===== src/rtl/sar_search_controller.sv =====
// Successive-approximation search controller: walks an 8-bit trial value MSB-first against an
// external three-way comparator, with optional early exit on equality and flag-fault detection.
module sar_search_controller #(
  parameter int unsigned SETTLE_CYCLES = 1
) (
  input  logic       clock,
  input  logic       resetN,
  input  logic       start,
  input  logic       pLessThanQ,
  input  logic       pEqualToQ,
  input  logic       pGreaterThanQ,
  output logic [7:0] trialQ,
  output logic       busy,
  output logic       done,
  output logic [7:0] result,
  output logic       exact,
  output logic       cmpFault
);

  typedef enum logic [1:0] {StIdle, StApply, StSample, StDone} stateT;

  localparam logic [3:0] SettleLast = 4'(SETTLE_CYCLES - 1);

  stateT      stateQ, stateD;
  logic [2:0] idxQ, idxD;
  logic [3:0] settleQ, settleD;
  logic [7:0] resultQ, resultD;
  logic       exactQ, exactD;
  logic       faultQ, faultD;
  logic [7:0] bitMask;
  logic [2:0] flags;

  assign bitMask  = 8'(1) << idxQ;
  assign busy     = (stateQ == StApply) || (stateQ == StSample);
  assign done     = (stateQ == StDone);
  assign trialQ   = busy ? (resultQ | bitMask) : resultQ;
  assign result   = resultQ;
  assign exact    = exactQ;
  assign cmpFault = faultQ;
  assign flags    = {pLessThanQ, pEqualToQ, pGreaterThanQ};

  always_comb begin
    stateD  = stateQ;
    idxD    = idxQ;
    settleD = settleQ;
    resultD = resultQ;
    exactD  = exactQ;
    faultD  = faultQ;
    case (stateQ)
      StIdle: begin
        if (start) begin
          resultD = 8'h00;
          exactD  = 1'b0;
          faultD  = 1'b0;
          idxD    = 3'd7;
          settleD = 4'd0;
          stateD  = StApply;
        end
      end
      StApply: begin
        if (settleQ == SettleLast) begin
          settleD = 4'd0;
          stateD  = StSample;
        end else begin
          settleD = settleQ + 4'd1;
        end
      end
      StSample: begin
        case (flags)
          3'b001, 3'b100: begin
            if (flags == 3'b001) resultD = resultQ | bitMask;
            if (idxQ == 3'd0) begin
              stateD = StDone;
            end else begin
              idxD   = idxQ - 3'd1;
              stateD = StApply;
            end
          end
          3'b010: begin
            resultD = resultQ | bitMask;
            exactD  = 1'b1;
            stateD  = StDone;
          end
          // No flag or several flags at once: comparator is broken, abandon the search.
          default: begin
            faultD  = 1'b1;
            resultD = 8'h00;
            stateD  = StDone;
          end
        endcase
      end
      StDone: stateD = StIdle;
      default: stateD = StIdle;
    endcase
  end

  always_ff @(posedge clock) begin
    if (!resetN) begin
      stateQ  <= StIdle;
      idxQ    <= 3'd7;
      settleQ <= 4'd0;
      resultQ <= 8'h00;
      exactQ  <= 1'b0;
      faultQ  <= 1'b0;
    end else begin
      stateQ  <= stateD;
      idxQ    <= idxD;
      settleQ <= settleD;
      resultQ <= resultD;
      exactQ  <= exactD;
      faultQ  <= faultD;
    end
  end

endmodule


===== config.mk =====
export PLATFORM = ihp-sg13g2
export DESIGN_NAME = sar_search_controller
export DESIGN_NICKNAME = d
export VERILOG_FILES = /design/src/rtl/sar_search_controller.sv
export SDC_FILE = /design/constraint.sdc
export NUM_CORES = 1
export LEC_CHECK = 0
export BUFFER_PORTS_ARGS = -buffer_cell sg13g2_buf_2
export CAP_MARGIN = 20
export CORE_MARGIN = 20
export CORE_UTILIZATION = 45
export CTS_BUF_LIST = sg13g2_buf_8
export DETAILED_ROUTE_END_ITERATION = 8
export GPL_TIMING_DRIVEN = 0
export PLACE_DENSITY = 0.68
export SKIP_CTS_REPAIR_TIMING = 1
export SLEW_MARGIN = 40
export SYNTH_ARGS = -nofsm -noshare
export SYNTH_HDL_FRONTEND = slang
export SYNTH_SLANG_ARGS = --single-unit

===== constraint.sdc =====
create_clock -name clock -period 2.6 [get_ports clock]
set_input_delay 0.13 -clock clock [delete_from_list [all_inputs] [get_ports clock]]
set_output_delay 0.13 -clock clock [all_outputs]
set_load 0.05 [all_outputs]

# Yosys cells after proc, flatten, opt, wreduce, memory -nomap -nowiden
# Cells that the tools add are included.
totals:
  ff_bits: 19
  inputBits: 6
  output_inout_bits: 20
  elab_cells: 59
classes:
  addsub: 2
  eq_ne: 13
  n_shift: 1
  muxes: 22
  n_bitwise: 1
  n_reduce_logical: 14
op_table:
  columns: ["operator", "n"]
  rows:
  - ["$pmux W8 S2", 2]
  - ["$mux W8", 3]
  - ["$mux W3", 3]
  - ["$reduce_and A3 Y1", 3]
  - ["$mux W2", 4]
  - ["$mux W4", 2]
  - ["$or A8 B8 Y8", 1]
  - ["$pmux W2 S4", 1]
  - ["$pmux W4 S2", 1]
  - ["$shl A1 B3 Y8 const A", 1]
  - ["$ne A2 B1 Y1 const B", 3]
  - ["$ne A2 B2 Y1 const B", 3]
  - ["$pmux W3 S2", 1]
  - ["$add A4 B1 Y4 const B", 1]
  - ["$eq A2 B2 Y1 const B", 2]
  - ["$logic_not A4 Y1", 1]
  - ["$pmux W1 S2", 2]
  - ["$reduce_and A2 Y1", 2]
  - ["$reduce_and A4 Y1", 1]
  - ["$reduce_bool A2 Y1", 2]
  - ["$eq A3 B1 Y1 const B", 1]
  - ["$eq A3 B2 Y1 const B", 1]
  - ["$eq A3 B3 Y1 const B", 1]
  - ["$logic_not A3 Y1", 1]
  - ["8 further kinds", 10]

# Longest topological paths before layout
# Gate-level depths: netlist (run 1).
logic_depth:
  depth_word: 5
  ltp_mapped: 6
  mapped_depth_nobuf: 4

# Least setup slack after synthesis (run 1)
# OpenSTA, ideal clock, no wires.
synth_path:
  path_type: "reg-to-output"
  startpoint: "register stateQ[1]"
  endpoint: "output port trialQ[6]"
  arrival_ps: 1084
  slack_ps: 1386
  path_stages_with_launch: 6
  n_path_buf: 1
  path_cell_list: "dfrbpq_1 buf_16 nand2b_1 nand2_1 and2_1 a21o_1"
synth_between:
  elab_chain_cells: 3
synth_rtl:
  columns: ["item", "line", "text"]
  rows:
  - ["from (decl)", "24", "stateT stateQ, stateD;"]
  - ["from (signal assigned)", "99", "stateQ <= StIdle;"]
  - ["from (signal assigned)", "106", "stateQ <= stateD;"]
  - ["$eq A2 B1 Y1 / $eq A2 B2 Y1 (equally long branches)", "34", "assign busy = (stateQ == StApply) || (stateQ == StSample);"]
  - ["$logic_or A1 B1 Y1 (*)", "34", null]
  - ["net busy", "13", "output logic busy,"]
  - ["$mux W8 (*)", "36", "assign trialQ = busy ? (resultQ | bitMask) : resultQ;"]
  - ["to (decl)", "12", "output logic [7:0] trialQ,"]
# The timed path passes the listed nets; every way through them passes the cells marked *.

# Worst setup path in the final report (run 1)
layout_path:
  startpoint: "register stateQ[1]"
  endpoint: "output port trialQ[6]"
layout_between:
  elab_chain_cells: 3
layout_rtl:
  columns: ["item", "line"]
  rows:
  - ["$eq A2 B1 Y1 / $eq A2 B2 Y1 (equally long branches)", "34"]
  - ["$logic_or A1 B1 Y1 (*)", "34"]
  - ["$mux W8 (*)", "36"]
# Mark *: on every way between the ends. The rest lies on a longest branch, timed or not.

==> results.tsv, run 1 <==
stage	metric	value	unit
setup_path	critical path peak fanout	8	
setup_path	critical path's largest stage delay	0.21	ns
clock_network	H-tree lvl count	2	
global_route	global-route usage over all layers	0.0507	
sta	worst rel slew slack	0.869	
sta	Fin Setup TNS	0	ns
setup_path	WS Path Type	reg -> out	
setup_path	Worst EP required	2.47	ns
global_route	vias in the first global route	1040	
logic_synthesis	post-synthesis sequential area ratio	0.456	
die	cell row count	17	
global_route	antenna violations before repair	0	
sta	final setup vio count	0	
setup_path	crit path buf inv count	3	
clock_network	TritonCTS clock tree	done	
setup_path	number of cells on the critical path	7	
detailed_routing	Routed WL	3930	um
job	max cap viols	0	
setup_path	FF-to-FF path depth	6	
setup_path	CP Cell Sequence	buf_16 -> buf_1 -> nand2b_1 -> nand2_1 -> and2_1 -> a21o_1 -> buf_2	
clock_network	root buffer cell	buf_8	
sta	Setup Skew	0.00332	ns
power	cell area power density	272	mW/mm2
placed_design	GPL Wtd Cong	0.499	
hold_path	WHS Path Cells	4	
global_route	global-route wire length before repair	6260	um
outcome	status	complete, no violations	
sta	final hold vios	0	
detailed_routing	initial DRC count	124	
sta	Slew Limit Fails	0	
clock_network	clk sinks	19	
setup_path	CP top delay family	simple AND/OR/NAND/NOR gates	
die	Horiz. Die Dim	107	um
setup_path	Crit-path slowest cell	dfrbpq_1	
die	Tap Count	0	
clock_network	Max Root-Sink Buffers	2	
detailed_routing	routed wl Metal4	132	um
clock_network	CTS clock-pin slew for the worst setup and hold paths	0.03	ns
logic_synthesis	Post-Syn Area per Cell	16.3	um2
power	Leak	122	nW
setup_path	crit path DAT	1.29	ns
sta	Slew @ Worst Pin	0.328	ns
sta	RSZ-0062 raised after global routing	false	
finish	Area Overhead vs Synth	24.9	%
sta	crit share post-route	0.548	
detailed_routing	DRT antenna net count	0	
detailed_routing	Vias	1045	
detailed_routing	DRC	0	
die	I/O Pins	26	
sta	post-route minimum period	1.42	ns
finish	Diodes inserted	0	
die	initial core utilization	0.473	
setup_path	Reg2Reg Setup Slack	1.38	ns
finish	share of post-route cells with drive strength above 1	0.230	
hold_path	worst hold path class	in -> reg	
logic_synthesis	Synth Warn #	1	
die	Core Region	0.00432	mm2
setup_path	crit path launch type	register	
logic_synthesis	Synth cell types	30	
sta	max-fanout violation count	0	
setup_path	Worst setup EP type	output port	
die	die area	0.0115	mm2
power	Max IR drop VDD	0.00225	V
logic_synthesis	flops & latches, synth	19	
clock_network	Clk Latency, worst-skew pair	0.14	ns
detailed_routing	routed vias/inst	5.87	
finish	filler cell count	253	
logic_synthesis	Syn Inst Count	125	
sta	Max Fclk	0.702	GHz
die	die height	107	um
placed_design	Final HPWL DP	3140	um
global_route	global route overflow	0	
detailed_routing	DR WL Metal3	1680	um
global_route	pin count of the biggest net entering global routing	9	
detailed_routing	First-pass DRT Iterations	4	
detailed_routing	Metal2 Routed Length	2120	um
finish	Final nets	185	
logic_synthesis	Syn Std Cell Area	0.00204	mm2
placed_design	PortBufs	24	
power	Tot Pwr	694	uW
clock_network	TritonCTS buffer count	5	
detailed_routing	routed len/inst	22.1	um
==> state kept, by name, summed over array words and instances (netlist names) <==
register / flops
stateQ: 2
result: 8
settleQ: 4
exact: 1
cmpFault: 1
idxQ: 3
==> per-stage QoR <==
stage / worst slack [ns] / hold WS (ns) / std cells / area (um2) / util
final: 1.18 / 0.246 / 178 / 2550 / 0.591
after detailed placement: 1.31 / 0.287 / 172 / 2430 / 0.562
after global routing: 1.08 / 0.248 / 178 / 2550 / 0.591
after floorplan: 1.39 / 0.258 / 143 / 2170 / -
after global placement: 1.50 / 0.283 / 167 / 2390 / 0.554
after CTS: 1.16 / 0.241 / 178 / 2550 / 0.591
==> where the power goes <==
part	total, mW	internal (mW)	switching [mW]
Sequential	0.398	0.395	0.00236
Clock	0.220	0.143	0.0769
Combinational	0.0770	0.0286	0.0483
==> path summary, 6_finish.rpt <==
kind	to	start
worst max-delay path	trialQ[6]	stateQ[1]
worst max register to register	result[7]	stateQ[1]
worst min-delay path	exact	pGreaterThanQ
worst min register to register	result[4]	result[4]
==> cells in the mapped netlist (all sizes together) <==
library cell / number / area [um2]
nor4: 5 / 54.4
nor2: 16 / 131
inv: 4 / 23.6
buf: 6 / 114
tiehi: 1 / 7.26
nor3: 3 / 27.2
and2: 7 / 65.3
nand3: 3 / 27.2
dfrbpq: 19 / 931
a21oi: 10 / 90.7
nor2b: 7 / 63.5
nand2b: 8 / 78.0
a21o: 10 / 127
or4: 1 / 14.5
o21ai: 9 / 81.6
xnor2: 1 / 14.5
or2: 2 / 18.1
a221oi: 4 / 58.1
a22oi: 3 / 32.5
xor2: 1 / 14.5
nand2: 2 / 14.5
mux2: 3 / 54.4
==> kinds of logic after synthesis <==
| family | synth area share |
|---|---|
| AND/OR/NAND/NOR | 0.242 |
| AO/OA/AOI/OAI | 0.191 |
| flip-flops | 0.456 |
| buffers and inverters | 0.0675 |
| multiplexers | 0.0266 |
| XOR/XNOR | 0.0142 |
| other | 0.00355 |
==> placed cells by master, fill, tap and decap left out, types with 2 or more instances in the layout <==
| cell type | n |
|---|---|
| buf_1 | 6 |
| or2_1 | 2 |
| buf_4 | 2 |
| nor2_2 | 4 |
| nor2_1 | 12 |
| dfrbpq_1 | 19 |
| buf_8 | 6 |
| and2_1 | 6 |
| nand2_1 | 2 |
| mux2_1 | 3 |
| buf_2 | 25 |
| a21oi_1 | 10 |
| nand3_1 | 3 |
| tiehi | 19 |
| a22oi_1 | 3 |
| nand2b_1 | 7 |
| o21ai_1 | 9 |
| inv_1 | 4 |
| a221oi_1 | 4 |
| nor3_1 | 3 |
| nor2b_1 | 7 |
| nor4_1 | 5 |
| a21o_1 | 10 |
==> worst min-delay path, cell delays in order <==
cell,delay [ns]
buf_2,0.08
nor4_1,0.06
a21oi_1,0.05
nor2b_1,0.03
==> layout make-up <==
class	instances	area, um2	share of cell area
plain buffers	6	114	0.0448
flip-flops and latches	19	931	0.365
inverters	4	23.6	0.00925
tie cells	19	138	0.0541
clock inverters	1	5.44	0.00213
multi-input cells	95	967	0.379
repair buffers	29	254	0.0996
clock buffers	5	118	0.0462
==> layer usage <==
| layer | GRT usage | part of all wire | up-vias |
|---|---|---|---|
| Metal4 | 0 | 0.034 | 0 |
| Metal5 | 0 | 0 | - |
| Metal2 | 0.128 | 0.54 | 479 |
| Metal1 | - | - | 540 |
| Metal3 | 0.0803 | 0.43 | 26 |
(Power assumes the default switching activity.)
==> inputs of run 2 (changes only) <==
PLACE_DENSITY = 0.71   (was 0.68)
clock period = 1.2 ns   (was 2.6 ns; I/O delays follow)
==> results.tsv, run 2 (synthesis gave the netlist of run 1 again) <==
stage	metric	value	unit	change
power	P_sw	273	uW	+110%
die	I/O Pins	26		unchanged
job	max cap viols	0		unchanged
power	Tot Pwr	1.52	mW	+120%
die	die area	0.0115	mm2	unchanged
setup_path	crit path launch type	register		
die	die height	107	um	unchanged
clock_network	clk sinks	19		unchanged
global_route	pin count of the biggest net entering global routing	9		unchanged
global_route	vias in the first global route	995		-4.3%
power	cell area power density	568	mW/mm2	+110%
detailed_routing	initial DRC count	72		-42%
clock_network	TritonCTS clock tree	done		
outcome	status	complete, no violations		
finish	final instance area	0.00267	mm2	+4.6%
sta	RSZ-0062 raised after global routing	false		
detailed_routing	Vias	1026		-1.8%
setup_path	Worst EP required	1.14	ns	-1.33 ns
detailed_routing	DRC	0		unchanged
placed_design	pre-CTS WS	0.00211	ns	-1.31 ns
sta	Final Worst Setup Slack	0.0640	ns	-1.11 ns
sta	max-fanout violation count	0		unchanged
sta	final setup vio count	0		unchanged
clock_network	TritonCTS buffer count	5		unchanged
detailed_routing	routed len/inst	20.6	um	-6.6%
global_route	global route overflow	0		unchanged
sta	final hold vios	0		unchanged
die	Tap Count	0		unchanged
sta	Max Fclk	0.880	GHz	
finish	most frequent cells in the layout	buf_2 (21), dfrbpq_1 (19), tiehi (19), nor2_1 (12), buf_1 (11)		
detailed_routing	Routed WL	3800	um	-3.5%
detailed_routing	routed vias/inst	5.58		-5.0%
finish	Post-Layout Cell Count	184		+3.4%
die	Horiz. Die Dim	107	um	unchanged
finish	most common cell after layout, fill and taps aside	buf_2		
power	Flop pwr share	0.568		-0.005
placed_design	Final HPWL DP	3000	um	-4.4%
power	P_int	1.24	mW	+120%
sta	Slew @ Worst Pin	0.318	ns	-0.0104 ns
finish	Final nets	191		+3.2%
finish	share of post-route cells with drive strength above 1	0.250		+0.0197
sta	Fin Setup TNS	0	ns	unchanged
power	net switching fraction of the power	0.180		-0.00368
die	Core Region	0.00432	mm2	unchanged
setup_path	crit path DAT	1.08	ns	-0.21 ns
die	initial core utilization	0.473		unchanged
power	Leak	117	nW	-3.9%
placed_design	placed cell area	0.00243	mm2	unchanged
detailed_routing	First-pass DRT Iterations	4		unchanged
clock_network	root buffer cell	buf_8		
sta	worst rel slew slack	0.873		+0.00414
global_route	antenna violations before repair	0		unchanged
detailed_routing	DRT antenna net count	0		unchanged
hold_path	worst hold path class	in -> reg		
finish	final core utilization	0.618		+0.0273
clock_network	Clk Latency, worst-skew pair	0.14	ns	about the same
die	cell row count	17		unchanged
global_route	global-route wire length before repair	5820	um	-7.0%
sta	hold slack	0.166	ns	-0.0797 ns
finish	number of flip-flops in the largest register	8		unchanged
finish	Diodes inserted	0		unchanged
placed_design	Post-Place Cells	172		unchanged
sta	Setup Skew	0.00216	ns	-0.00116 ns
finish	Area Overhead vs Synth	30.6	%	
sta	crit share post-route	0.947		
global_route	global-route usage over all layers	0.0475		-0.00317
power	Comb power frac	0.122		+0.011
sta	post-route minimum period	1.14	ns	
clock_network	CTS clock-pin slew for the worst setup and hold paths	0.03	ns	about the same
placed_design	GPL Wtd Cong	0.513		+2.7%
setup_path	Worst setup EP type	output port		
setup_path	critical path peak fanout	8		unchanged
power	Max IR drop VDD	0.00426	V	+89%
power	Clk pwr share	0.310		-0.006
clock_network	Max Root-Sink Buffers	2		unchanged
setup_path	WS Path Type	reg -> out		
clock_network	H-tree lvl count	2		unchanged
placed_design	PortBufs	24		unchanged
sta	Slew Limit Fails	0		unchanged
-- run 2: per-layer routing --
| layer | vias up | global-route usage | routed length, um |
|---|---|---|---|
| Metal2 | 454 | 0.124 | 2160 |
| Metal4 | 0 | 0 | 80 |
| Metal3 | 18 | 0.0722 | 1560 |
| Metal5 | - | 0 | 0 |
| Metal1 | 554 | - | - |
-- run 2: worst max-delay path, cell delays in order, from the launching register on --
cell and delay, ns:
dfrbpq_1 0.20, buf_16 0.08, buf_4 0.09, nand2b_2 0.14
a21oi_1 0.14, a21o_1 0.14, buf_2 0.15
-- run 2: final cells by class --
class,instances,area (um2)
fillers,243,1650
multi-input cells,95,985
flip-flops and latches,19,931
repair buffers,35,354
tie cells,19,138
clock buffers,5,118
plain buffers,6,114
inverters,4,23.6
clock inverters,1,5.44
-- run 2: path summary, 6_finish.rpt --
path                  from   endpoint  slack [ns]  cells past startpoint
max              stateQ[1]  trialQ[1]        0.06                      6
min          pGreaterThanQ      exact        0.17                      4
max reg2reg      stateQ[1]  result[7]        0.10                      6
min reg2reg      result[5]  result[5]        0.30                      2
-- run 2: power groups by stage --
stage | sequential, mW | clock (mW) | combinational (mW)
CTS | 0.862 | 0.479 | 0.164
finish | 0.862 | 0.470 | 0.185
global route | 0.863 | 0.500 | 0.201
floorplan | 0.876 | 0 | 0.113
detailed placement | 0.869 | 0 | 0.163
global placement | 0.868 | 0 | 0.158
==> inputs of run 3 (changes only) <==
==> constraint.sdc (replaced) <==
create_clock -name clock -period 1.2 [get_ports clock]
set_input_delay 0.06 -clock clock [delete_from_list [all_inputs] [get_ports clock]]
set_output_delay 0.06 -clock clock [all_outputs]
set_load 0.1 [all_outputs]
==> results.tsv, run 3 (synthesis gave the netlist of run 1 again) <==
stage	metric	value	unit	change
placed_design	Post-Place Cells	172		unchanged
sta	max-fanout violation count	0		unchanged
clock_network	H-tree lvl count	2		unchanged
power	Flop pwr share	0.557		-0.011
detailed_routing	First-pass DRT Iterations	4		unchanged
setup_path	WS Path Type	reg -> out		
placed_design	GPL Wtd Cong	0.489		-4.7%
clock_network	root buffer cell	buf_8		
clock_network	Clk Latency, worst-skew pair	0.14	ns	about the same
die	Horiz. Die Dim	107	um	unchanged
outcome	status	complete, no violations		
sta	hold slack	0.156	ns	-0.00967 ns
sta	RSZ-0062 raised after global routing	false		
sta	post-route minimum period	1.13	ns	-0.00352 ns
finish	Diodes inserted	0		unchanged
finish	filler cell count	241		-0.82%
detailed_routing	routed len/inst	20.7	um	+0.33%
sta	Fin Setup TNS	0	ns	unchanged
die	die area	0.0115	mm2	unchanged
setup_path	Worst setup EP type	output port		
detailed_routing	routed wl Metal4	66	um	-18%
power	Clk pwr share	0.307		-0.003
power	Leak	118	nW	+1.1%
die	Core Region	0.00432	mm2	unchanged
power	Max IR drop VDD	0.00400	V	-6.0%
detailed_routing	DRT antenna net count	0		unchanged
power	Comb power frac	0.136		+0.014
die	die height	107	um	unchanged
detailed_routing	Vias	988		-3.7%
placed_design	pre-CTS WS	-0.0318	ns	-0.0339 ns
sta	Slew @ Worst Pin	0.312	ns	-0.00602 ns
detailed_routing	initial DRC count	60		-17%
sta	Setup Skew	0.00308	ns	+0.000924 ns
power	P_sw	305	uW	+12%
sta	final hold vios	0		unchanged
placed_design	PortBufs	24		unchanged
sta	Slew Limit Fails	0		unchanged
sta	crit share post-route	0.944		-0.00293
sta	final setup vio count	0		unchanged
finish	most frequent cells in the layout	tiehi (19), buf_2 (18), dfrbpq_1 (18), nor2_1 (12), a21oi_1 (10)		
clock_network	Max Root-Sink Buffers	2		unchanged
sta	worst rel slew slack	0.876		+0.00240
detailed_routing	Metal2 Routed Length	2150	um	-0.32%
clock_network	CTS clock-pin slew for the worst setup and hold paths	0.02	ns	about the same
global_route	global-route wire length before repair	5830	um	+0.26%
finish	FF+latch area	933	um2	+0.19%
setup_path	Worst EP required	1.14	ns	about the same
finish	area of the multi-input gates	987	um2	+0.18%
setup_path	crit path launch type	register		
global_route	antenna violations before repair	0		unchanged
clock_network	TritonCTS clock tree	done		
setup_path	Worst path most repeated cell	buf_4		
finish	Area Overhead vs Synth	30.5	%	
placed_design	Final HPWL DP	3060	um	+1.9%
finish	number of flip-flops in the largest register	8		unchanged
global_route	global route overflow	0		unchanged
detailed_routing	routed vias/inst	5.43		-2.6%
die	initial core utilization	0.473		unchanged
job	max cap viols	0		unchanged
setup_path	critical path's largest stage delay	0.19	ns	about the same
global_route	pin count of the biggest net entering global routing	9		unchanged
global_route	global-route usage over all layers	0.0477		+0.000187
finish	share of post-route cells with drive strength above 1	0.264		+0.0137
detailed_routing	DR WL Metal3	1550	um	-0.51%
setup_path	critical path peak fanout	8		unchanged
sta	Max Fclk	0.883	GHz	+0.31%
power	cell area power density	581	mW/mm2	+2.2%
detailed_routing	DRC	0		unchanged
detailed_routing	Routed WL	3770	um	-0.76%
global_route	vias in the first global route	978		-1.7%
setup_path	CP Cell Sequence	buf_16 -> buf_4 -> nand2b_2 -> nand2_2 -> and2_2 -> a21o_1 -> buf_4		
clock_network	clk sinks	19		unchanged
finish	Post-Layout Cell Count	182		-1.1%
die	Tap Count	0		unchanged
die	cell row count	17		unchanged
setup_path	crit path DAT	1.07	ns	about the same
clock_network	TritonCTS buffer count	5		unchanged
finish	most common cell after layout, fill and taps aside	tiehi		
power	Tot Pwr	1.55	mW	+2.1%
finish	Final nets	189		-1.0%
sta	Final Worst Setup Slack	0.0676	ns	+0.00352 ns
power	P_int	1.24	mW	about the same
hold_path	worst hold path class	in -> reg		
die	I/O Pins	26		unchanged
power	net switching fraction of the power	0.197		+0.0171
setup_path	Crit-path slowest cell	dfrbpq_2		
-- run 3: changes by cell type in the layout (fill, tap and decap cells not counted), sizes merged --
| cell | previous run | this run |
|---|---|---|
| buf | 46 | 44 |
-- run 3: final cells by class --
type                            instances  area share
Timing Repair Buffer                   33       0.130
Clock inverter                          1     0.00204
Multi-Input combinational cell         95       0.370
Clock buffer                            5      0.0442
Sequential cell                        19       0.350
Inverter                                4     0.00885
Tie cell                               19      0.0517
Buffer                                  6      0.0429
-- run 3: power by group through the flow --
stage / sequential, mW / clock (mW) / combinational (mW)
after global routing: 0.863 / 0.512 / 0.225
after floorplan: 0.885 / 0 / 0.134
after detailed placement: 0.869 / 0 / 0.194
after global placement: 0.868 / 0 / 0.188
after CTS: 0.862 / 0.481 / 0.194
final: 0.863 / 0.475 / 0.211
-- run 3: through the flow --
step / cell area (um2) / utilization
after floorplan: 2180 / -
after global placement: 2400 / 0.555
after detailed placement: 2430 / 0.563
after CTS: 2560 / 0.592
after global routing: 2670 / 0.617
final: 2670 / 0.617
-- run 3: path summary, 6_finish.rpt --
path | startpoint | end | slack, ns | cells after the start
worst max-delay path | stateQ[1] | trialQ[2] | 0.07 | 7
worst max register to register | stateQ[0] | result[3] | 0.11 | 6
worst min-delay path | resetN | settleQ[0] | 0.16 | 3
worst min register to register | result[1] | result[1] | 0.29 | 2
-- run 3: worst max-delay path, delay by kind of cell (launching register included) --
family	cells	cell delay, ns
buffers and inverters	3	0.32
AND/OR/NAND/NOR	3	0.31
flip-flops	1	0.19
AO/OA/AOI/OAI	1	0.11
-- run 3: routing by layer --
| metal | vias up | share of wire | GRT usage |
|---|---|---|---|
| Metal1 | 550 | - | - |
| Metal5 | - | 0 | 0 |
| Metal4 | 0 | 0.018 | 0 |
| Metal3 | 22 | 0.41 | 0.0712 |
| Metal2 | 416 | 0.57 | 0.127 |
